### config.mk
export PLATFORM = ihp-sg13g2
export DESIGN_NAME = map_row_fetcher
export DESIGN_NICKNAME = d
export VERILOG_FILES = /design/src/rtl/map_pkg.sv /design/src/rtl/map_tile_mux.sv /design/src/rtl/map_row_fetcher.sv
export SDC_FILE = /design/constraint.sdc
export NUM_CORES = 1
export LEC_CHECK = 0
export BUFFER_PORTS_ARGS = -buffer_cell sg13g2_buf_2
export CAP_MARGIN = 20
export CORE_ASPECT_RATIO = 0.6
export CORE_MARGIN = 24
export CORE_UTILIZATION = 55
export CTS_BUF_LIST = sg13g2_buf_4
export DETAILED_ROUTE_END_ITERATION = 6
export GPL_ROUTABILITY_DRIVEN = 0
export GPL_TIMING_DRIVEN = 0
export PLACE_DENSITY_LB_ADDON = 0.12
export SETUP_SLACK_MARGIN = 0.3
export SLEW_MARGIN = 20
export SYNTH_ARGS = -nofsm -noshare
export SYNTH_HDL_FRONTEND = slang
export SYNTH_SLANG_ARGS = --single-unit
### constraint.sdc
create_clock -name CLOCK_50 -period 1.6 [get_ports CLOCK_50]
set_clock_uncertainty 0.2 [all_clocks]
set_input_delay 0 -clock CLOCK_50 [delete_from_list [all_inputs] [get_ports CLOCK_50]]
set_output_delay 0 -clock CLOCK_50 [all_outputs]
set_load 0.05 [all_outputs]
### src/rtl/map_pkg.sv
// Shared map geometry, tile codes and fetch FSM encoding for the map_RAM clients.
package map_pkg;

  localparam int MAP_ROWS = 30;
  localparam int MAP_COLS = 40;
  localparam int TILE_W   = 4;
  localparam int ROW_W    = MAP_COLS * TILE_W;

  typedef enum logic [TILE_W-1:0] {
    EMPTY      = 4'd0,
    WALL       = 4'd1,
    DOT        = 4'd2,
    PILL       = 4'd3,
    PACMAN     = 4'd4,
    GHOST      = 4'd5,
    GHOST_DOT  = 4'd6,
    GHOST_PILL = 4'd7
  } tile_e;

  typedef enum logic [1:0] {
    IDLE,
    WAIT,
    CAPTURE
  } fetch_state_e;

endpackage

### src/rtl/map_tile_mux.sv
// Combinational 40:1 nibble select from a buffered map row; tile 0 sits in the top nibble.
module map_tile_mux
  import map_pkg::*;
(
  input  logic [ROW_W-1:0]  line,
  input  logic [5:0]        tx,
  output logic [TILE_W-1:0] tile
);

  // NOTE: assign a default before the loop so no path leaves tile unassigned (no latch).
  always_comb begin
    tile = '0;
    for (int i = 0; i < MAP_COLS; i++) begin
      if (tx == 6'(i)) tile = line[ROW_W-1-TILE_W*i -: TILE_W];
    end
  end

endmodule

### src/rtl/map_row_fetcher.sv
// Prefetches one map row into a line buffer during hblank and serves one
// registered tile code per pixel to the renderer.
module map_row_fetcher
  import map_pkg::*;
#(
  parameter int RD_LAT   = 2,
  parameter int H_ACTIVE = 640,
  parameter int V_ACTIVE = 480,
  parameter int V_TOTAL  = 525
) (
  input  logic              CLOCK_50,
  input  logic              reset,
  input  logic              hblank_start,
  input  logic [9:0]        pixel_x,
  // 10 bits wide: the line counter runs up to V_TOTAL-1.
  input  logic [9:0]        pixel_y,
  input  logic [ROW_W-1:0]  rddata,
  output logic [4:0]        rdaddr,
  output logic [TILE_W-1:0] tile_code,
  output logic [3:0]        tile_px,
  output logic [3:0]        tile_py,
  output logic              busy,
  output logic              late_err
);

  localparam int CNT_W = (RD_LAT > 1) ? $clog2(RD_LAT) : 1;

  fetch_state_e      state, state_n;
  logic [CNT_W-1:0]  cnt, cnt_n;
  logic [4:0]        rdaddr_n;
  logic [ROW_W-1:0]  line_buf;
  logic [4:0]        buf_row;
  logic              buf_valid;
  logic [10:0]       target;
  logic [4:0]        target_row;
  logic              fetch_req;
  logic              pixel_active;
  logic [TILE_W-1:0] mux_tile;

  // The line after the last vblank line is line 0 of the next frame.
  assign target       = (pixel_y == 10'(V_TOTAL-1)) ? 11'd0 : {1'b0, pixel_y} + 11'd1;
  assign target_row   = target[8:4];
  assign fetch_req    = hblank_start && (target < 11'(V_ACTIVE))
                        && (!buf_valid || (target_row != buf_row));
  assign pixel_active = (pixel_x < 10'(H_ACTIVE)) && (pixel_y < 10'(V_ACTIVE));
  assign busy         = (state != IDLE);

  always_comb begin
    state_n  = state;
    cnt_n    = cnt;
    rdaddr_n = rdaddr;
    case (state)
      IDLE: begin
        if (fetch_req) begin
          rdaddr_n = target_row;
          cnt_n    = CNT_W'(RD_LAT-1);
          state_n  = WAIT;
        end
      end
      WAIT: begin
        if (cnt == '0) state_n = CAPTURE;
        else           cnt_n   = cnt - 1'b1;
      end
      CAPTURE: state_n = IDLE;
      default: state_n = IDLE;
    endcase
  end

  // NOTE: sequential state uses non-blocking (<=) so every register samples pre-edge values.
  always_ff @(posedge CLOCK_50 or negedge reset) begin
    if (!reset) begin
      state  <= IDLE;
      cnt    <= '0;
      rdaddr <= '0;
    end else begin
      state  <= state_n;
      cnt    <= cnt_n;
      rdaddr <= rdaddr_n;
    end
  end

  map_tile_mux u_mux (
    .line (line_buf),
    .tx   (pixel_x[9:4]),
    .tile (mux_tile)
  );

  // NOTE: line_buf is flops, not RAM, so it can and does take a reset value; a RAM array would not.
  always_ff @(posedge CLOCK_50 or negedge reset) begin
    if (!reset) begin
      line_buf  <= '0;
      buf_row   <= 5'h1F;
      buf_valid <= 1'b0;
      tile_code <= '0;
      tile_px   <= '0;
      tile_py   <= '0;
      late_err  <= 1'b0;
    end else begin
      if (state == CAPTURE) begin
        line_buf  <= rddata;
        buf_row   <= rdaddr;
        buf_valid <= 1'b1;
      end
      // A pulse or active pixel arriving mid-fetch means that line is not covered.
      if (busy && (hblank_start || pixel_active)) late_err <= 1'b1;
      tile_code <= (!pixel_active || !buf_valid || busy) ? '0 : mux_tile;
      tile_px   <= pixel_x[3:0];
      tile_py   <= pixel_y[3:0];
    end
  end

endmodule

==> results.yml, run 1 <==
outcome:
  status: "finished, violations left"
  violations: "hold timing, fanout limit"
synthesis:
  ys_types: 35
  synth_comb_area_leader: "multiplexers"
  syn-num-nets: 892
  synth_xor_area_frac: 0.00633
  synth-simple-area-share: 0.111
  ys_ff_latch: 187
  synth_area_leaders: "dfrbpq_1, mux2_1, nand3_1"
  synth_top_flop_cell: "dfrbpq_1"
  yosys_warnings: 1
  synthCells: 709
  synth_compound_area_frac: 0.0526
  synth.most_common_cell: "dfrbpq_1"
  synth_top_area_share: 0.571
  netlist_area_um2: 16000
  yosys.area.top_type: "dfrbpq_1"
  synthTopCellsByCount: "dfrbpq_1, mux2_1, nand3_1"
  synth_mux_area_frac: 0.221
  syn_avg_cell_area_um2: 22.6
  synth_seq_area_share: 0.571
clocking:
  insertion_delay_ns: 0.41
  cts.sinks: 187
  htreeDepth: 5
  cts_root_buffer: "buf_4"
  cts_tree: "built"
  clockBufferDepth: 3
  cts_buffers: 49
  path_clk_slew_ns: 0.05
cells_and_area:
  fill_cells: 591
  antenna_cells: 0
  design_area_um2: 25600
  utilization: 0.905
  instances_no_fill: 1386
  area_growth_syn_to_layout_pct: 59.7
  nets: 1566
  drive_gt1_frac: 0.249
  multi_input_comb_area_um2: 6340
  seq_area_um2: 9170
setup_path:
  slowest_stage: "dlygate4sd3_1"
  timing.critical_path.mode_cell: "o21ai_1"
  crit_type: "primary input to flip-flop"
  critical-path-max-stage-delay_ns: 0.47
  start_kind: "primary input"
  endpoint_kind: "flip-flop"
  cp_max_fo: 6
  required_ns: 1.68
  r2r_setup_slack_ns: 0.06
  arrival_ns: 1.66
  cp_cell_sequence: "buf_8 -> dlygate4sd3_1 -> and3_1 -> a21oi_1 -> o21ai_1 -> nand3b_1 -> o21ai_1 -> buf_4 -> mux2_1"
sta:
  rsz0062_at_grt: "yes"
  finalCriticalPeriod_ns: 1.59
  period_share: 0.992
  slew_violations: 0
  tightest_slew_ns: 0.394
  finalHoldViolations: 1
  worst_slew_margin_rel: 0.843
  fmax_mhz: 630
  hold-worst-slack_ns: -0.0229
  finalSetupViolCount: 0
  drv_fanout: 1
placed_design:
  dp_hpwl_mm: 37.6
  io_buffer_count: 192
  placed_cell_area_um2: 18300
  dp.cells: 975
floorplan:
  fp.dieArea_um2: 48400
  start_util: 0.567
  die_y_um: 180
  die_x_um: 268
  io_pins: 202
  rows: 34
  taps: 0
  core_um2: 28300
power_and_ir_drop:
  power_density_nw_per_um2: 717
  p_leak_nw: 506
  ir_drop_mv: 10.9
  power_mw: 18.4
global_routing:
  grt_pass1_vias: 8752
  grt_use_total: 0.136
  grt_max_degree: 17
  grt_pass1_wl_mm: 73.3
  grt.overflow.total: 0
  antenna_found_initial: 0
detailed_routing:
  wl_mm: 62.3
  drt-metal2-wl_mm: 28.7
  ant_nets: 0
  viasPerCell: 7.15
  metal3WireLength_mm: 24.6
  wl_per_cell_um: 45.0
  drc: 0
  dr_total_vias: 9916
  drt_pre_antenna_iters: 5
  metal4_length_mm: 7.42
  drtIter0Drc: 1317
flow_run:
  max_cap_viol_count: 0
worst_hold_path:
  hp-class: "primary input to async pin"
power by group:
group,switching (mW),internal [mW],total (mW)
clock network,1.26,1.13,2.39
registers,1.14,9.34,10.5
logic,2.22,3.26,5.48
layout by cell type, fill, tap and decap left out, types with 2 or more instances in the layout:
master | synthesis | layout
dlygate4sd3_1 | 0 | 349
buf_2 | 20 | 226
mux2_1 | 183 | 183
dfrbpq_1 | 187 | 182
buf_4 | 5 | 65
buf_1 | 24 | 58
nand3_1 | 41 | 41
a22oi_1 | 28 | 28
nand4_1 | 27 | 27
a21oi_1 | 26 | 22
nand2_1 | 21 | 20
inv_1 | 12 | 17
buf_8 | 5 | 17
o21ai_1 | 12 | 12
nor2_1 | 13 | 12
and2_1 | 11 | 11
buf_16 | 0 | 11
a221oi_1 | 10 | 10
and3_1 | 9 | 8
nand2b_1 | 8 | 8
and4_1 | 7 | 7
nor2b_1 | 9 | 6
mux4_1 | 6 | 6
nor3_1 | 7 | 6
xnor2_1 | 6 | 6
nor2b_2 | 2 | 5
nand3b_1 | 5 | 5
dfrbpq_2 | 0 | 5
nor2_2 | 3 | 4
nor4_1 | 6 | 4
a21o_1 | 4 | 4
a21oi_2 | 0 | 4
or2_1 | 4 | 4
nor4_2 | 1 | 3
and3_2 | 1 | 2
or4_1 | 2 | 2
or3_1 | 2 | 2
cell type report:
type / instances / share of cell area
repair buffers: 623 / 0.335
clock buffers: 49 / 0.0278
clock inverters: 5 / 0.00106
plain buffers: 54 / 0.0283
inverters: 12 / 0.00255
flip-flops and latches: 187 / 0.358
multi-input cells: 456 / 0.247
per-stage QoR:
step / setup TNS (ns) / worst slack (ns)
floorplan: 0 / 0.307
global placement: -179.34 / -1.06
detailed placement: -26.18 / -0.500
CTS: 0 / 0.172
global route: -0.0848 / -0.0285
finish: 0 / 0.0135
critical path, delay by kind of cell:
kind	cells	cell delay [ns]
muxes	1	0.17
and+or+nand+nor	2	0.32
AOI/OAI and AO/OA	3	0.48
buffers and inverters	3	0.69
state kept, by name, summed over array words and instances, names as in the netlist:
signal	flops
rdaddr	5
buf_row	5
state	2
late_err	1
tile_py	4
cnt	1
tile_px	4
buf_valid	1
tile_code	4
line_buf	160
cells by family (layout without fill, tap and decap cells):
kind of cell	Yosys count	count (layout)
muxes	189	189
DFF	187	187
and+or+nand+nor	180	180
AOI/OAI and AO/OA	80	80
buffers and inverters	66	743
xor gates and xnor gates	7	7
repair_timing:
action,CTS,global route
hold buffers,208,141
pin swaps,3,11
hold endpoints to repair,180,77
setup buffers,4,4
gates resized for setup,102,29
endpoints found under the setup margin,167,109
cloned,0,0
worst paths after layout:
kind | start | to | depth (start not counted)
min reg2reg | cnt$_DFFE_PN0P_ | state[1]$_DFFE_PN0P_ | 1
min in group CLOCK_50 | pixel_x[5] | tile_code[1]$_DFF_PN0_ | 6
max in group asynchronous | reset | line_buf[125]$_DFFE_PN0P_ | 5
max | pixel_y[4] | rdaddr[3]$_DFFE_PN0P_ | 9
min | reset | line_buf[147]$_DFFE_PN0P_ | 3
max reg2reg | buf_row[1]$_DFFE_PN1P_ | rdaddr[3]$_DFFE_PN0P_ | 7
per-layer routing:
layer | part of all wire | track usage | vias to the layer above
Metal2 | 0.46 | 0.315 | 4667
Metal3 | 0.39 | 0.221 | 983
Metal5 | 0.026 | 0.00958 | -
Metal1 | - | - | 4119
Metal4 | 0.12 | 0.00793 | 147
(Power assumes the default switching activity.)
==> inputs of run 2 (changes only) <==
--- a/config.mk
+++ b/config.mk
@@ -15,6 +15,7 @@
 export GPL_ROUTABILITY_DRIVEN = 0
 export GPL_TIMING_DRIVEN = 0
 export PLACE_DENSITY_LB_ADDON = 0.12
+export REMOVE_ABC_BUFFERS = 1
 export SETUP_SLACK_MARGIN = 0.3
 export SLEW_MARGIN = 20
 export SYNTH_ARGS = -nofsm -noshare
==> run 2 against run 1 <==
Net effect:
- the run still ends with hold timing, fanout limit unresolved
- design area is 2.5% lower
- setup slack better by 0.058 ns
- cell count down 1.7%
- critical path depth unchanged
- first-iteration DRC count fell by 41%
- via count decreased by 9.1%
- non-clock buffer count down 23
- hold slack worse by 0.47 ns
- sequential power about the same
- count of clock-buffer cells in the layout unchanged
- critical path type unchanged
==> results.yml, run 2 (same netlist as run 1, synthesis figures left out) <==
outcome:
  status: "finished, violations left"
  violations: "hold timing, fanout limit"
clocking:
  cts_buffers: 49
  cts_root_buffer: "buf_4"
  insertion_delay_ns: 0.42
  htreeDepth: 5
  clockBufferDepth: 3
  cts.sinks: 187
  cts_tree: "built"
  path_clk_slew_ns: 0.05
sta:
  worst_slew_margin_rel: 0.864
  finalCriticalPeriod_ns: 1.53
  finalHoldViolations: 11
  period_share: 0.955
  drv_fanout: 1
  finalSetupViolCount: 0
  slew_violations: 0
  tightest_slew_ns: 0.340
  fmax_mhz: 654
  rsz0062_at_grt: "yes"
  hold-worst-slack_ns: -0.497
setup_path:
  slowest_stage: "dlygate4sd3_1"
  timing.critical_path.mode_cell: "buf_2"
  timing.rr.start: "buf_row[1]$_DFFE_PN1P_"
  cp_max_fo: 6
  start_kind: "primary input"
  endpoint_kind: "flip-flop"
  crit_start: "pixel_y[5]"
  critical-path-max-stage-delay_ns: 0.46
  crit_type: "primary input to flip-flop"
  required_ns: 1.68
  cp_cell_sequence: "buf_2 -> dlygate4sd3_1 -> and4_1 -> a22oi_1 -> nor3_1 -> nand3b_1 -> o21ai_1 -> buf_2 -> mux2_1"
  arrival_ns: 1.61
cells_and_area:
  utilization: 0.882
  largest_reg_flops: 160
  area_growth_syn_to_layout_pct: 55.7
  layout_commonest_cell: "dlygate4sd3_1"
  drive_gt1_frac: 0.244
  final_cell_mix: "dlygate4sd3_1, buf_2, mux2_1, dfrbpq_1, buf_4"
  nets: 1543
  top_regs: "line_buf x160, buf_row x5, rdaddr x5"
  largest-register: "line_buf"
  antenna_cells: 0
  instances_no_fill: 1363
placed_design:
  io_buffer_count: 201
  dp_hpwl_mm: 31.8
  dp.cells: 954
detailed_routing:
  metal3WireLength_mm: 21.2
  drt-metal2-wl_mm: 28.0
  top_layer: "Metal5"
  ant_nets: 0
  metal4_length_mm: 4.09
  wl_per_cell_um: 39.2
  viasPerCell: 6.62
  drc: 0
  drt_pre_antenna_iters: 5
  dr_total_vias: 9017
  wl_mm: 53.4
  drtIter0Drc: 778
floorplan:
  core_um2: 28300
  die_x_um: 268
  fp.dieArea_um2: 48400
  die_y_um: 180
  taps: 0
  start_util: 0.567
  rows: 34
  io_pins: 202
power_and_ir_drop:
  ir_drop_mv: 9.21
  p_leak_nw: 508
  power_density_nw_per_um2: 701
global_routing:
  grt_max_degree: 17
  antenna_found_initial: 0
  grt_use_total: 0.120
  grt_pass1_wl_mm: 66.2
  grt.overflow.total: 0
  grt_pass1_vias: 8382
worst_hold_path:
  min-delay-start: "pixel_y[3]"
  hp-class: "primary input to flip-flop"
flow_run:
  max_cap_viol_count: 0
run 2: cell types whose count changed in the layout (fill, tap and decap cells not counted), sizes merged:
cell / previous run / this run
buf: 377 / 357
dlygate4sd3: 349 / 346
run 2: final cells by class:
| class | count | area [um^2] |
|---|---|---|
| Sequential cell | 187 | 9170 |
| Clock inverter | 5 | 27.2 |
| Multi-Input combinational cell | 456 | 6350 |
| Timing Repair Buffer | 654 | 8650 |
| Fill cell | 727 | 3340 |
| Inverter | 12 | 65.3 |
| Clock buffer | 49 | 711 |
run 2: critical path: cells and delay by family:
family                 cells  cell delay [ns]
and+or+nand+nor            3             0.49
muxes                      1             0.17
AOI/OAI and AO/OA          2             0.26
buffers and inverters      3             0.69
run 2: report_power, final:
part           switching (mW)  internal, mW
registers               0.987          9.34
clock network            1.26          1.13
logic                    1.85          2.94
run 2: per-stage QoR:
| stage | worst slack, ns | setup TNS, ns | instance area [um^2] | hold slack (ns) | total power [mW] |
|---|---|---|---|---|---|
| detailed placement | -0.544 | -12.42 | 18000 | -0.109 | 13.8 |
| global placement | -6.29 | -1211.91 | 17300 | -0.109 | 13.7 |
| CTS | 0.200 | 0 | 22500 | -0.500 | 16.6 |
| global route | 0.0479 | 0 | 25000 | -0.539 | 18.0 |
| floorplan | -4.58 | -759.42 | 15500 | -0.168 | 12.9 |
| finish | 0.0712 | 0 | 25000 | -0.497 | 17.5 |
run 2: final timing paths:
| path | cells after the start | slack [ns] | to |
|---|---|---|---|
| min | 1 | -0.50 | tile_py[3]$_DFF_PN0_ |
| min reg2reg | 1 | 0.08 | state[1]$_DFFE_PN0P_ |
| min in group asynchronous | 3 | 0.28 | line_buf[54]$_DFFE_PN0P_ |
| max reg2reg | 8 | 0.10 | rdaddr[2]$_DFFE_PN0P_ |
| max | 9 | 0.07 | rdaddr[2]$_DFFE_PN0P_ |
| max in group asynchronous | 6 | 0.31 | cnt$_DFFE_PN0P_ |
run 2: what timing repair did:
item / in CTS / in global routing
hold buffers: 204 / 142
hold endpoints to repair: 189 / 87
setup buffers: 9 / 0
pin swaps: 5 / 11
gates resized for setup: 77 / 33
endpoints found under the setup margin: 171 / 69
run 2: metal layers:
metal / GRT usage / vias up
Metal5: 0 / -
Metal4: 0.00387 / 18
Metal3: 0.184 / 534
Metal2: 0.304 / 4397
Metal1: - / 4068
==> inputs of run 3 (changes only) <==
--- a/config.mk
+++ b/config.mk
@@ -5,6 +5,7 @@
 export SDC_FILE = /design/constraint.sdc
 export NUM_CORES = 1
 export LEC_CHECK = 0
+export ABC_AREA = 1
 export BUFFER_PORTS_ARGS = -buffer_cell sg13g2_buf_2
 export CAP_MARGIN = 20
 export CORE_ASPECT_RATIO = 0.6
@@ -15,6 +16,7 @@
 export GPL_ROUTABILITY_DRIVEN = 0
 export GPL_TIMING_DRIVEN = 0
 export PLACE_DENSITY_LB_ADDON = 0.12
+export RECOVER_POWER = 50
 export REMOVE_ABC_BUFFERS = 1
 export SETUP_SLACK_MARGIN = 0.3
 export SLEW_MARGIN = 20
==> run 3 against run 2 <==
Net effect:
- the flow still finishes with violations (hold timing, fanout limit)
- sequential power about the same
- synthesized cell count is 8.9% higher
- design area is 2.8% lower
- power shrank 2.4%
- count of clock-buffer cells in the layout did not move
- critical path type unchanged
==> results.yml, run 3 <==
detailed_routing:
  metal3WireLength_mm: 21.0
  drtIter0Drc: 967
  ant_nets: 0
  wl_per_cell_um: 38.3
  drc: 0
  wl_mm: 54.5
  viasPerCell: 6.60
  drt-metal2-wl_mm: 27.5
  drt_pre_antenna_iters: 5
  dr_total_vias: 9390
  metal4_length_mm: 5.69
  top_layer: "Metal5"
sta:
  fmax_mhz: 685
  finalHoldViolations: 3
  tightest_slew_ns: 0.464
  rsz0062_at_grt: "yes"
  finalSetupViolCount: 0
  drv_fanout: 1
  worst_slew_margin_rel: 0.815
  hold-worst-slack_ns: -0.463
  finalCriticalPeriod_ns: 1.46
  period_share: 0.912
  slew_violations: 0
setup_path:
  start_kind: "primary input"
  required_ns: 1.68
  endpoint_kind: "flip-flop"
  cp_max_fo: 8
  arrival_ns: 1.54
  crit_type: "primary input to flip-flop"
placed_design:
  io_buffer_count: 201
  dp_hpwl_mm: 32.0
  placed_cell_area_um2: 17600
floorplan:
  core_um2: 27000
  io_pins: 202
  die_x_um: 265
  die_y_um: 178
  fp.dieArea_um2: 47100
  start_util: 0.573
  rows: 33
  taps: 0
synthesis:
  netlist_area_um2: 15500
  yosys.area.top_type: "dfrbpq_1"
  syn_avg_cell_area_um2: 20.1
  yosys_warnings: 1
  ys_ff_latch: 187
  synthCells: 772
  synth_seq_area_share: 0.592
  synthTopCellsByCount: "dfrbpq_1, mux2_1, nand2_1"
  synth_area_leaders: "dfrbpq_1, mux2_1, nand2_1"
  synth.most_common_cell: "dfrbpq_1"
  synth_top_flop_cell: "dfrbpq_1"
  synth_top_area_share: 0.592
  ys_types: 24
clocking:
  cts_root_buffer: "buf_4"
  htreeDepth: 5
  insertion_delay_ns: 0.40
  clockBufferDepth: 3
  cts_tree: "built"
  cts.sinks: 187
  path_clk_slew_ns: 0.05
  cts_buffers: 49
cells_and_area:
  antenna_cells: 0
  layout_commonest_cell: "dlygate4sd3_1"
  top_regs: "line_buf x160, buf_row x5, rdaddr x5"
  drive_gt1_frac: 0.204
  largest-register: "line_buf"
  nets: 1603
  largest_reg_flops: 160
  design_area_um2: 24300
  area_growth_syn_to_layout_pct: 56.8
  final_cell_mix: "dlygate4sd3_1, buf_2, dfrbpq_1"
global_routing:
  antenna_found_initial: 0
  grt_use_total: 0.128
  grt.overflow.total: 0
  grt_max_degree: 17
  grt_pass1_vias: 8422
  grt_pass1_wl_mm: 67.1
flow_run:
  max_cap_viol_count: 0
power_and_ir_drop:
  p_leak_nw: 465
  share_comb_of_total_power: 0.255
  power.switching_mw: 3.99
  clkPwrFrac: 0.143
  p_seq_frac: 0.602
  internal_power_mw: 13.1
  netSwitchingFraction: 0.233
  ir_drop_mv: 10.8
  power_density_nw_per_um2: 704
outcome:
  status: "finished, violations left"
  violations: "hold timing, fanout limit"
worst_hold_path:
  hp-class: "primary input to flip-flop"
==> run 3: cell type report <==
type	instances	area, um^2
Timing Repair Buffer	624	8210
Multi-Input combinational cell	497	5830
Clock inverter	5	27.2
Clock buffer	49	711
Fill cell	662	2720
Sequential cell	187	9160
Inverter	61	336
==> run 3: what timing repair did <==
item,CTS,global route
setup endpoints to repair,110,115
pin swaps,0,9
hold buffers,216,135
hold endpoints to repair,187,79
setup buffers,3,2
resized for setup,28,29
==> run 3: final timing paths <==
check | start | end | slack [ns] | cells after the start
worst max register to register | line_buf[64]$_DFFE_PN0P_ | tile_code[0]$_DFF_PN0_ | 0.20 | 6
worst max-delay path | pixel_x[9] | tile_code[0]$_DFF_PN0_ | 0.14 | 11
max in group asynchronous | reset | line_buf[94]$_DFFE_PN0P_ | 0.52 | 5
worst min register to register | cnt$_DFFE_PN0P_ | state[1]$_DFFE_PN0P_ | 0.06 | 1
worst min-delay path | pixel_y[0] | tile_py[0]$_DFF_PN0_ | -0.46 | 1
min in group asynchronous | reset | rdaddr[0]$_DFFE_PN0P_ | 0.05 | 3
==> run 3: worst max-delay path: stages <==
cell,delay [ns]
buf_2,0.08
nor2_1,0.09
buf_2,0.14
inv_1,0.19
nor2_2,0.18
and2_1,0.12
nor2_1,0.08
nand4_1,0.21
nor2_1,0.18
nor2b_1,0.18
nor2_1,0.08
==> run 3: power by group through the flow <==
stage                     Combinational (mW)  Sequential (mW)  Clock, mW
after floorplan                         2.80             9.95          0
after global placement                  3.33             10.1          0
after detailed placement                3.34             10.2          0
after CTS                               3.75             10.1       2.28
after global routing                    4.60             10.4       2.56
final                                   4.36             10.3       2.44
==> run 3: cells by family (layout without fill, tap and decap cells) <==
logic type,count (synthesis),count (layout),synth area share
AND/OR/NAND/NOR,269,269,0.144
multiplexers,151,151,0.177
XOR/XNOR,1,1,0.000938
AO/OA/AOI/OAI,76,76,0.0502
buffers and inverters,88,739,0.0359
flip-flops,187,187,0.592
==> run 3: through the flow <==
stage	total power, mW	std cells	setup TNS [ns]	utilization	setup slack (ns)
detailed placement	13.5	1013	-2.53	0.651	-0.295
floorplan	12.7	745	-488.23	-	-3.02
global placement	13.4	946	-854.19	0.633	-4.26
global route	17.6	1423	0	0.899	0.116
CTS	16.1	1286	0	0.812	0.247
finish	17.1	1423	0	0.899	0.141
==> run 3: routing by layer <==
metal   up-vias  GRT usage
Metal5        -          0
Metal4       33    0.00717
Metal3      718      0.190
Metal2     4545      0.332
Metal1     4094          -
